--- src/rtl/blackjack_pkg.sv ---
// Shared blackjack definitions: dealer-arbiter state encoding, rank constants
// and the rank-to-value mapping also used by the sum/score logic.
package blackjack_pkg;

  typedef enum logic [1:0] {
    IDLE    = 2'd0,
    SHUFFLE = 2'd1,
    READ    = 2'd2,
    HOLD    = 2'd3
  } arb_state_t;

  localparam logic [3:0] RANK_ACE  = 4'd1;
  localparam logic [3:0] RANK_TEN  = 4'd10;
  localparam logic [3:0] RANK_KING = 4'd13;

  function automatic logic rank_is_valid(input logic [3:0] rank);
    return (rank >= RANK_ACE) && (rank <= RANK_KING);
  endfunction

  // Face cards count as ten; anything outside A..K is a corrupt deck entry worth nothing.
  function automatic logic [3:0] rank_to_value(input logic [3:0] rank);
    logic [3:0] value;
    if (!rank_is_valid(rank)) begin
      value = 4'd0;
    end else if (rank >= RANK_TEN) begin
      value = RANK_TEN;
    end else begin
      value = rank;
    end
    return value;
  endfunction

endpackage

--- src/rtl/rr_arb2.sv ---
// Two-requester round-robin arbiter; on a tie the side that did not win last
// time gets the grant. The history only advances when the arbiter is enabled.
module rr_arb2 (
  input  logic clk,
  input  logic rst,
  input  logic en,
  input  logic req_player,
  input  logic req_dealer,
  output logic grant_valid,
  output logic grant_dealer
);

  logic last_grant;

  always_comb begin
    grant_valid  = req_player | req_dealer;
    grant_dealer = (req_player && req_dealer) ? ~last_grant : req_dealer;
  end

  // Reset to dealer so the player takes the first tie.
  always_ff @(posedge clk or posedge rst) begin
    if (rst) begin
      last_grant <= 1'b1;
    end else if (en && grant_valid) begin
      last_grant <= grant_dealer;
    end
  end

endmodule

--- src/rtl/card_dealer_arb.sv ---
// Shares the shuffled-deck RAM between the player and dealer deal requests and
// returns each card over a level handshake. Optional per-side card counters: CARD_COUNT_EN.
module card_dealer_arb
  import blackjack_pkg::*;
#(
  parameter int DECK_SIZE  = 52,
  parameter int RD_LATENCY = 1
) (
  input  logic       clk,
  input  logic       rst,
  input  logic       deal_player,
  input  logic       deal_dealer,
  output logic       card_ready,
  output logic       card_to_dealer,
  output logic [3:0] card_rank,
  output logic [3:0] card_value,
  output logic       deck_rd_en,
  output logic [5:0] deck_addr,
  input  logic [3:0] deck_data,
  output logic       shuffle_req,
  input  logic       shuffle_done,
  output logic [5:0] deck_pos,
  output logic       busy,
`ifdef CARD_COUNT_EN
  input  logic       clear_counts,
  output logic [3:0] player_cards,
  output logic [3:0] dealer_cards,
`endif
  output logic       deck_err
);

  localparam logic [5:0] DECK_LAST = 6'(DECK_SIZE);
  localparam logic [1:0] RD_LAST   = 2'(RD_LATENCY);

  arb_state_t state;
  arb_state_t next_state;

  logic       grant_valid;
  logic       grant_dealer;
  logic       capture;
  logic       granted_req;
  logic [1:0] rd_cnt;

  rr_arb2 u_arb (
    .clk          (clk),
    .rst          (rst),
    .en           (state == IDLE),
    .req_player   (deal_player),
    .req_dealer   (deal_dealer),
    .grant_valid  (grant_valid),
    .grant_dealer (grant_dealer)
  );

  assign capture     = (state == READ) && (rd_cnt == RD_LAST);
  assign granted_req = card_to_dealer ? deal_dealer : deal_player;
  assign deck_addr   = deck_pos;

  always_ff @(posedge clk or posedge rst) begin
    if (rst) begin
      state <= IDLE;
    end else begin
      state <= next_state;
    end
  end

  // The reshuffle is lazy: an empty deck is only noticed when the next grant arrives.
  always_comb begin
    next_state = state;
    case (state)
      IDLE: begin
        if (grant_valid) begin
          next_state = (deck_pos == DECK_LAST) ? SHUFFLE : READ;
        end
      end
      SHUFFLE: begin
        if (shuffle_done) begin
          next_state = READ;
        end
      end
      READ: begin
        if (capture) begin
          next_state = HOLD;
        end
      end
      HOLD: begin
        if (!granted_req) begin
          next_state = IDLE;
        end
      end
      default: next_state = IDLE;
    endcase
  end

  always_comb begin
    busy        = 1'b0;
    card_ready  = 1'b0;
    shuffle_req = 1'b0;
    deck_rd_en  = 1'b0;
    case (state)
      IDLE: ;
      SHUFFLE: begin
        busy        = 1'b1;
        shuffle_req = 1'b1;
      end
      READ: begin
        busy       = 1'b1;
        deck_rd_en = (rd_cnt == 2'd0);
      end
      HOLD: begin
        busy       = 1'b1;
        card_ready = 1'b1;
      end
      default: ;
    endcase
  end

  // rd_cnt counts cycles since the strobe; the RAM answer is valid when it hits RD_LATENCY.
  always_ff @(posedge clk or posedge rst) begin
    if (rst) begin
      rd_cnt <= 2'd0;
    end else if (state != READ) begin
      rd_cnt <= 2'd0;
    end else if (!capture) begin
      rd_cnt <= rd_cnt + 2'd1;
    end
  end

  always_ff @(posedge clk or posedge rst) begin
    if (rst) begin
      card_to_dealer <= 1'b0;
    end else if ((state == IDLE) && grant_valid) begin
      card_to_dealer <= grant_dealer;
    end
  end

  always_ff @(posedge clk or posedge rst) begin
    if (rst) begin
      deck_pos <= 6'd0;
    end else if ((state == SHUFFLE) && shuffle_done) begin
      deck_pos <= 6'd0;
    end else if (capture) begin
      deck_pos <= deck_pos + 6'd1;
    end
  end

  // Card outputs persist through IDLE so the sequencer can still read the last card.
  always_ff @(posedge clk or posedge rst) begin
    if (rst) begin
      card_rank  <= 4'd0;
      card_value <= 4'd0;
      deck_err   <= 1'b0;
    end else if (capture) begin
      card_rank  <= deck_data;
      card_value <= rank_to_value(deck_data);
      if (!rank_is_valid(deck_data)) begin
        deck_err <= 1'b1;
      end
    end
  end

`ifdef CARD_COUNT_EN
  // A clear in the same cycle as a delivery wins, so the counts restart from zero.
  always_ff @(posedge clk or posedge rst) begin
    if (rst) begin
      player_cards <= 4'd0;
      dealer_cards <= 4'd0;
    end else if (clear_counts) begin
      player_cards <= 4'd0;
      dealer_cards <= 4'd0;
    end else if (capture) begin
      if (card_to_dealer) begin
        if (dealer_cards != 4'd15) begin
          dealer_cards <= dealer_cards + 4'd1;
        end
      end else begin
        if (player_cards != 4'd15) begin
          player_cards <= player_cards + 4'd1;
        end
      end
    end
  end
`endif

endmodule

--- config.mk ---
export PLATFORM = ihp-sg13g2
export DESIGN_NAME = card_dealer_arb
export DESIGN_NICKNAME = d
export VERILOG_FILES = /design/src/rtl/blackjack_pkg.sv /design/src/rtl/rr_arb2.sv /design/src/rtl/card_dealer_arb.sv
export SDC_FILE = /design/constraint.sdc
export NUM_CORES = 1
export LEC_CHECK = 0
export BUFFER_PORTS_ARGS = -buffer_cell sg13g2_buf_2
export CORE_AREA = 25 25 88 91
export DETAILED_ROUTE_END_ITERATION = 10
export DIE_AREA = 0 0 113 116
export PLACE_DENSITY = 0.84
export SYNTH_ARGS = -nofsm -noshare
export SYNTH_HDL_FRONTEND = slang
export SYNTH_SLANG_ARGS = --single-unit
--- constraint.sdc ---
create_clock -name clk -period 1.8 [get_ports clk]
set_input_delay 0.36 -clock clk [delete_from_list [all_inputs] [get_ports clk]]
set_output_delay 0.36 -clock clk [all_outputs]
set_load 0.02 [all_outputs]
==> reports/results.tsv, run 1 <==
stage	metric	value	unit
status	outcome	finished clean	
floorplan	die footprint	13100	µm²
grt	vias in the first global route	887	
timing	RSZ-0062 raised after global routing	no	
clocking	CTS Hold Bufs	0	
floorplan	die height	116	µm
finish	Synth-to-Final Area Change	16.7	%
worst_setup_path	CP endpoint kind	output pin	
clocking	CTS tree	done	
clocking	TritonCTS Sinks	21	
floorplan	initial core utilization	0.472	
finish	most frequent cells in the layout	buf_2 (39), dfrbpq_1 (21), inv_1 (14), nor2_1 (10), o21ai_1 (8)	
synthesis	register area share after synthesis	0.543	
route	drt drc	0	
finish	ANT cells	0	
clocking	clock latency on the worst-skew pair	0.20	ns
timing	fin worst setup slack	0.544	ns
synthesis	Gate Count Post-Synth	110	
timing	final setup violation count	0	
placed_design	hpwl dp	3.07	mm
route	DR pass1 iterations	4	
power_and_ir_drop	pwr/cell area	830	nW/µm²
job	max cap viols	0	
worst_setup_path	CP Launch Type	register	
finish	share of cells above drive strength 1	0.277	
placed_design	Placer Congestion	0.527	
worst_setup_path	Crit Path Class	reg -> out	
grt	pin count of the biggest net entering global routing	9	
floorplan	IO Count	35	
clocking	clock tree buffer depth	2	
floorplan	Die X	113	µm
timing	Worst Max-Slew Pin Slew	0.216	ns
timing	Fmax	0.796	GHz
grt	GRT Residual Overflow	0	
floorplan	FP Rows	17	
placed_design	Buffers on Ports	34	
synthesis	Syn Area/Cell	17.2	µm²
worst_setup_path	Critical Path AT	0.90	ns
placed_design	post-placement setup slack	0.700	ns
finish	most common cell after layout, fill and taps aside	buf_2	
timing	Slew Limit Fails	0	
route	vias per inst	5.69	
finish	Final Net Count	156	
grt	global-route wire length before repair	5.79	mm
power_and_ir_drop	Lkg Pwr	122	nW
timing	Hold Vio Cnt, Final	0	
clocking	CTS root buffer	buf_2	
clocking	Setup Fix Bufs, Post-CTS	0	
power_and_ir_drop	PnR Total Power	1.83	mW
power_and_ir_drop	worst vdd ir	0.00347	V
route	per-cell routed wire length	25.6	µm
route	via count	842	
grt	total track usage	0.0409	
route	DR iter-0 viols	42	
grt	antenna violations before repair	0	
clocking	CTS HTree Levels	2	
route	final wirelength	3.79	mm
clocking	TritonCTS buffer count	5	
timing	crit share post-route	0.698	
synthesis	Ys Warns	1	
min_path	hold crit path type	reg -> reg	
timing	setup TNS	0	ns
timing	Layout Skew	0.00674	ns
clocking	Worst-path clk slew	0.07	ns
finish	Layout Utilization	0.551	
timing	max-fanout violation count	0	
synthesis	mapped cell area	1890	µm²
floorplan	tap cell count	0	
synthesis	syn_nets	119	
floorplan	Placeable Area	4010	µm²
timing	fin crit period	1.26	ns
clocking	# resized after CTS	0	
synthesis	#FFs+latches synth	21	
worst_setup_path	CP Data Required Time	1.44	ns
synthesis	Yosys cell types	26	
worst_setup_path	CP Max Fanout	7	
timing	Slew HR	0.914	
route	DRT antenna net count	0	
## where the power goes
part	switching [mW]	internal, mW	total [mW]
Combinational	0.368	0.283	0.651
Sequential	0.116	0.902	1.02
Clock	0.103	0.0605	0.164
Total	0.588	1.25	1.83
## logic make-up after synthesis
logic type / Yosys count / synth area share
AOI/OAI and AO/OA: 17 / 0.0881
xor gates and xnor gates: 6 / 0.0460
buffers and inverters: 20 / 0.0795
DFF: 21 / 0.543
muxes: 5 / 0.0479
and+or+nand+nor: 41 / 0.195
## worst paths after layout
kind                       slack, ns                  endpoint                  from  depth (start not counted)
max in group asynchronous       1.03  card_rank[3]$_DFFE_PP0P_                   rst                          3
max                             0.54                deck_rd_en  state[1]$_DFFE_PP0P_                          3
max reg2reg                     0.67  card_rank[1]$_DFFE_PP0P_  state[1]$_DFFE_PP0P_                          4
min                             0.30      deck_err$_DFFE_PP0P_  deck_err$_DFFE_PP0P_                          1
min in group asynchronous       0.48      deck_err$_DFFE_PP0P_                   rst                          2
min reg2reg                     0.30      deck_err$_DFFE_PP0P_  deck_err$_DFFE_PP0P_                          1
## flip-flops by register name, indices dropped and copies added (netlist names)
signal / cells
deck_addr: 6
card_rank: 4
card_value: 4
rd_cnt: 2
state: 2
card_to_dealer: 1
deck_err: 1
u_arb.last_grant: 1
## critical path: stages, from the launching register on
cell,delay [ns]
dfrbpq_1,0.27
nand2b_1,0.18
nor3_1,0.12
buf_2,0.13
## synth_stat cells
cell       n  area [µm²]
buf_8      1        23.6
o21ai_1    8        72.6
nor2b_1    3        27.2
xnor2_1    5        72.6
nand2_1    4        29.0
nor4_1     4        43.5
inv_1     11        59.9
buf_4      1        14.5
and3_1     1        12.7
buf_2      1        9.07
or3_1      1        12.7
nor2_2     1        10.9
nand2b_1   4        36.3
nand4_1    1        10.9
buf_1      6        43.5
nor2_1    10        72.6
xor2_1     1        14.5
a21o_1     2        25.4
nor3_1     7        63.5
nand2b_2   1        14.5
mux2_1     5        90.7
dfrbpq_1  21        1030
a221oi_1   1        14.5
a21oi_1    6        54.4
nand3_1    3        27.2
and2_1     1        9.07
## area by class of cell
cell class | instances | area (µm²)
clock inverter | 3 | 16.3
timing repair buffer | 39 | 345
sequential | 21 | 1030
clock buffer | 5 | 45.4
fill | 234 | 1800
inverter | 11 | 59.9
multi-input combinational | 69 | 715
## layer usage
layer	vias to the layer above	GRT usage	part of all wire	wire length, µm
Metal5	-	0	0	0
Metal2	388	0.0942	0.49	1850
Metal4	0	0	0.00026	1
Metal3	2	0.0714	0.51	1940
Metal1	452	-	-	-
## per-stage QoR
stage | std cells | hold slack [ns] | cell area [µm²]
6_report | 148 | 0.298 | 2210
5_1_grt | 148 | 0.314 | 2210
4_1_cts | 148 | 0.306 | 2210
3_5_place_dp | 140 | 0.289 | 2150
3_3_place_gp | 140 | 0.274 | 2150
2_1_floorplan | 110 | 0.270 | 1890
Note: power is estimated with default switching activity, not from simulation.
==> run 2: changes to the inputs <==
Settings changed: ABC_AREA set to 1, CORE_AREA 25 25 88 91 to unset, CORE_MARGIN set to 25, CORE_UTILIZATION set to 46, DIE_AREA 0 0 113 116 to unset, PLACE_DENSITY 0.84 to 0.83.
Clock period 1.8 ns to 1.1 ns, I/O delays scaled along.
==> reports/results.tsv, run 2 <==
stage	metric	value	unit
worst_setup_path	FF-to-FF End	card_value[2]$_DFFE_PP0P_	
placed_design	Buffers on Ports	34	
synthesis	largest family of logic cells by synthesized area	simple AND/OR/NAND/NOR gates	
job	max cap viols	0	
worst_setup_path	Critical Path AT	0.78	ns
floorplan	initial core utilization	0.500	
worst_setup_path	CP Data Required Time	0.88	ns
finish	Synth-to-Final Area Change	19.2	%
finish	Sequential cell area	1030	µm²
worst_setup_path	CP endpoint kind	output pin	
synthesis	Syn Area/Cell	14.2	µm²
grt	pin count of the biggest net entering global routing	9	
route	DR iter-0 viols	57	
synthesis	Gate Count Post-Synth	138	
clocking	CTS HTree Levels	2	
worst_setup_path	CP Launch Type	register	
clocking	TritonCTS Sinks	21	
synthesis	mapped cell area	1960	µm²
floorplan	Placeable Area	3920	µm²
clocking	CTS root buffer	buf_2	
worst_setup_path	crit path max-delay cell type	dfrbpq_2	
timing	RSZ-0062 raised after global routing	no	
synthesis	post-synthesis compound-gate area fraction	0.0851	
timing	Layout Skew	0.00921	ns
grt	Metal4 Usage GRT	0	
power_and_ir_drop	Lkg Pwr	107	nW
status	outcome	finished clean	
min_path	Min-Delay Path Depth	2	
min_path	hold crit path type	in -> reg	
synthesis	register area share after synthesis	0.525	
worst_setup_path	crit path cell chain	inv_4 -> nand2_2 -> nor3_2 -> buf_2	
synthesis	top area cells in the synthesized netlist	dfrbpq_1 (52%), nand2_1 (11%), nor2_1 (6.3%)	
finish	ANT cells	0	
timing	Slew Limit Fails	0	
grt	antenna violations before repair	0	
placed_design	hpwl dp	3.28	mm
finish	Final Net Count	187	
synthesis	area share of the largest cell type after synthesis	0.525	
clocking	TritonCTS buffer count	5	
worst_setup_path	Reg2Reg Launch Point	state[0]$_DFFE_PP0P_	
synthesis	synth cell count leaders	nand2_1 (29), dfrbpq_1 (21), inv_1 (18)	
floorplan	Die X	115	µm
clocking	# resized after CTS	1	
timing	fin crit period	1.00	ns
synthesis	area leader, netlist	dfrbpq_1	
route	DRT antenna net count	0	
synthesis	xor/xnor cell area share of the yosys netlist	0	
finish	Final Cell Area	2340	µm²
power_and_ir_drop	pwr/cell area	1340	nW/µm²
grt	vias in the first global route	965	
floorplan	FP Rows	16	
finish	share of cells above drive strength 1	0.302	
finish	Layout Utilization	0.597	
floorplan	die height	115	µm
min_path	hold_sp	deck_data[3]	
grt	total track usage	0.0429	
placed_design	Placer Congestion	0.508	
worst_setup_path	CP Max Fanout	6	
finish	most frequent cells in the layout	buf_2 (41), nand2_1 (29), inv_1 (21), dfrbpq_1 (19), nor2_1 (17)	
route	vias per inst	5.36	
clocking	CTS tree	done	
timing	max-fanout violation count	0	
synthesis	Simple-Gate Fraction of Synth Area	0.300	
worst_setup_path	Critical Path Max Stage Delay	0.24	ns
placed_design	placed instance area	2270	µm²
finish	Fillers	233	
route	per-cell routed wire length	22.1	µm
route	DR pass1 iterations	4	
finish	max reg flops	6	
power_and_ir_drop	PnR Total Power	3.14	mW
worst_setup_path	R2R Setup Slk	0.14	ns
floorplan	die footprint	13300	µm²
grt	grt Metal3 use	0.0660	
power_and_ir_drop	worst vdd ir	0.00806	V
timing	crit share post-route	0.910	
grt	Metal2 GRT Util	0.110	
grt	GRT Residual Overflow	0	
route	final wirelength	3.96	mm
timing	setup TNS	0	ns
timing	Slew HR	0.935	
floorplan	IO Count	35	
synthesis	syn_nets	147	
synthesis	commonest register cell after synthesis	dfrbpq_1	
worst_setup_path	R2R depth	6	
clocking	Setup Fix Bufs, Post-CTS	0	
clocking	Worst-path clk slew	0.07	ns
finish	Multi-input gate area	780	µm²
synthesis	mux contribution to synthesized area	0.00925	
synthesis	#FFs+latches synth	21	
route	via count	960	
route	drt drc	0	
clocking	clock tree buffer depth	2	
timing	Worst Max-Slew Pin Slew	0.162	ns
clocking	clock latency on the worst-skew pair	0.21	ns
finish	most common cell after layout, fill and taps aside	buf_2	
grt	global-route wire length before repair	6.30	mm
synthesis	Yosys cell types	19	
synthesis	Ys Warns	1	
timing	final setup violation count	0	
timing	Fmax	0.999	GHz
timing	Hold Vio Cnt, Final	0	
synthesis	top-count cell post-synth	nand2_1	
clocking	CTS Hold Bufs	0	
worst_setup_path	Crit Path Class	reg -> out	
timing	hold_ws	0.190	ns
min_path	hold path endpoint	card_value[2]$_DFFE_PP0P_	
floorplan	tap cell count	0	
grt	GRT Max-Usage Layer	Metal2	
[run 2: cell count changes after synthesis, moves of 4 or more]
| cell | delta |
|---|---|
| xnor2_1 | -5 |
| nand2_1 | +25 |
| inv_1 | +7 |
| nor4_1 | -4 |
| mux2_1 | -4 |
| nor2_1 | +7 |
[run 2: worst max-delay path, delay by kind of cell, from the launching register on]
kind          cells  cell delay (ns)
simple gates      2             0.18
flops             1             0.24
buf+inv           2             0.16
[run 2: cell families (layout without fill, tap and decap cells)]
group | count (synthesis) | in the layout
buf+inv | 26 | 67
compound gates | 18 | 18
simple gates | 72 | 72
mux | 1 | 1
flops | 21 | 21
[run 2: cell type report]
cell class | count | area share
multi-input cells | 91 | 0.334
clock inverters | 3 | 0.00698
clock buffers | 5 | 0.0194
inverters | 20 | 0.0497
repair buffers | 39 | 0.149
flip-flops and latches | 21 | 0.441
[run 2: worst max-delay path by stage]
stage                               startpoint                         to  slack [ns]
after floorplan           state[0]$_DFFE_PP0P_   deck_addr[0]$_DFFE_PP0P_        0.22
after global placement    state[1]$_DFFE_PP0P_  card_value[2]$_DFFE_PP0P_        0.21
after detailed placement  state[1]$_DFFE_PP0P_  card_value[2]$_DFFE_PP0P_        0.13
after CTS                 state[0]$_DFFE_PP0P_                 deck_rd_en       0.004
after global routing      state[0]$_DFFE_PP0P_                 deck_rd_en       0.005
final                     state[0]$_DFFE_PP0P_                 deck_rd_en         0.1
[run 2: per-stage QoR]
step	cells	setup WS, ns
5_1_grt	179	0.00520
3_5_place_dp	171	0.133
4_1_cts	179	0.00401
6_report	179	0.0986
2_1_floorplan	138	0.222
3_3_place_gp	171	0.212
[run 2: report_power, final]
part           switching, mW  internal (mW)
logic                  0.727          0.471
clock network          0.169         0.0989
registers              0.182           1.49
total                   1.08           2.06
[run 2: per-layer routing]
metal / wire, µm / up-vias
Metal2: 2120 / 417
Metal4: 79 / 0
Metal3: 1760 / 18
Metal5: 0 / -
Metal1: - / 525
==> run 3: changes to the inputs <==
Settings changed: CTS_BUF_LIST set to sg13g2_buf_16.
==> reports/results.tsv, run 3 (synthesized netlist as in run 2, its figures left out) <==
stage	metric	value	unit
finish	Final Cell Area	2510	µm²
floorplan	initial core utilization	0.500	
placed_design	hpwl dp	3.28	mm
finish	ANT cells	0	
finish	most common cell after layout, fill and taps aside	buf_2	
worst_setup_path	CP endpoint kind	output pin	
route	DR iter-0 viols	56	
clocking	clock latency on the worst-skew pair	0.13	ns
power_and_ir_drop	Lkg Pwr	104	nW
route	DRT antenna net count	0	
grt	GRT Residual Overflow	0	
clocking	CTS root buffer	buf_16	
worst_setup_path	CP Data Required Time	0.88	ns
grt	global-route wire length before repair	6.43	mm
worst_setup_path	CP Launch Type	register	
route	via count	952	
timing	Layout Skew	0.00242	ns
timing	crit share post-route	0.908	
floorplan	die footprint	13300	µm²
timing	Fmax	1.00	GHz
grt	vias in the first global route	969	
job	max cap viols	0	
floorplan	die height	115	µm
finish	share of cells above drive strength 1	0.285	
clocking	Worst-path clk slew	0.02	ns
clocking	clock tree buffer depth	2	
power_and_ir_drop	worst vdd ir	0.0106	V
timing	Hold Vio Cnt, Final	0	
floorplan	Placeable Area	3920	µm²
worst_setup_path	CP Max Fanout	7	
clocking	CTS tree	done	
route	per-cell routed wire length	22.5	µm
worst_setup_path	Crit Path Class	reg -> out	
timing	fin crit period	0.999	ns
floorplan	tap cell count	0	
grt	antenna violations before repair	0	
placed_design	Placed Cells	171	
power_and_ir_drop	pwr/cell area	1510	nW/µm²
grt	pin count of the biggest net entering global routing	9	
route	DR pass1 iterations	4	
status	outcome	finished clean	
timing	setup TNS	0	ns
clocking	TritonCTS Sinks	21	
finish	most frequent cells in the layout	buf_2 (36), nand2_1 (29), inv_1 (21), dfrbpq_1 (21), nor2_1 (17)	
route	DR WL Metal4	62	µm
placed_design	post-placement setup slack	0.133	ns
route	vias per inst	5.32	
clocking	Setup Fix Bufs, Post-CTS	0	
clocking	TritonCTS buffer count	5	
route	final wirelength	4.03	mm
clocking	CTS HTree Levels	2	
floorplan	IO Count	35	
placed_design	placed instance area	2270	µm²
timing	RSZ-0062 raised after global routing	no	
finish	fin cells	179	
timing	fin worst setup slack	0.101	ns
finish	Final Net Count	187	
timing	final setup violation count	0	
floorplan	FP Rows	16	
route	Metal2 wire length	2.19	mm
route	WL Metal3	1.78	mm
floorplan	Die X	115	µm
clocking	CTS Hold Bufs	0	
timing	Worst Max-Slew Pin Slew	0.162	ns
finish	Synth-to-Final Area Change	27.9	%
worst_setup_path	Critical Path AT	0.78	ns
timing	Slew Limit Fails	0	
clocking	# resized after CTS	0	
grt	total track usage	0.0439	
placed_design	Buffers on Ports	34	
finish	max reg flops	6	
route	drt drc	0	
min_path	hold crit path type	in -> reg	
timing	max-fanout violation count	0	
timing	Slew HR	0.935	
placed_design	Placer Congestion	0.508	
==> run 3: cell count changes in the layout (fill, tap and decap cells not counted) <==
cell / change
buf_16: +5
buf_2: -5
dfrbpq_2: -2
nor3_2: -1
dfrbpq_1: +2
nor3_1: +1
==> run 3: layout make-up <==
cell class | count | area (µm²)
clock inverter | 3 | 16.3
clock buffer | 5 | 227
timing repair buffer | 39 | 348
sequential | 21 | 1030
inverter | 20 | 116
fill | 213 | 1410
multi-input combinational | 91 | 773
==> run 3: final timing paths <==
check / from / endpoint / slack, ns / cells past startpoint
setup / recovery: state[1]$_DFFE_PP0P_ / deck_rd_en / 0.10 / 3
hold / removal: deck_data[3] / card_value[2]$_DFFE_PP0P_ / 0.26 / 2
setup reg to reg: state[1]$_DFFE_PP0P_ / card_value[2]$_DFFE_PP0P_ / 0.12 / 5
hold reg to reg: card_value[3]$_DFFE_PP0P_ / card_value[3]$_DFFE_PP0P_ / 0.29 / 2
max in group asynchronous: rst / u_arb.last_grant$_DFFE_PP1P_ / 0.48 / 3
min in group asynchronous: rst / deck_addr[4]$_DFFE_PP0P_ / 0.40 / 2
==> run 3: where the power goes <==
| part | switching (mW) | internal, mW |
|---|---|---|
| Sequential | 0.182 | 1.49 |
| Combinational | 0.727 | 0.468 |
| Clock | 0.243 | 0.669 |
| Total | 1.15 | 2.63 |
==> run 3: routing by layer <==
| metal | track usage | part of all wire | up-vias |
|---|---|---|---|
| Metal1 | - | - | 525 |
| Metal2 | 0.112 | 0.54 | 419 |
| Metal3 | 0.0681 | 0.44 | 8 |
| Metal4 | 0 | 0.015 | 0 |
| Metal5 | 0 | 0 | - |
==> run 3: worst max-delay path, cell delays in order, from the launching register on <==
cell	delay [ns]
dfrbpq_1	0.26
nand2_2	0.13
nor3_1	0.12
buf_2	0.13
==> run 3: through the flow <==
step                       util  hold WS (ns)  power [mW]
after global routing      0.640         0.263        4.02
after CTS                 0.640         0.251        3.83
after detailed placement  0.578         0.280        2.90
final                     0.640         0.262        3.78
after floorplan               -         0.274        2.42
after global placement    0.578         0.274        2.84
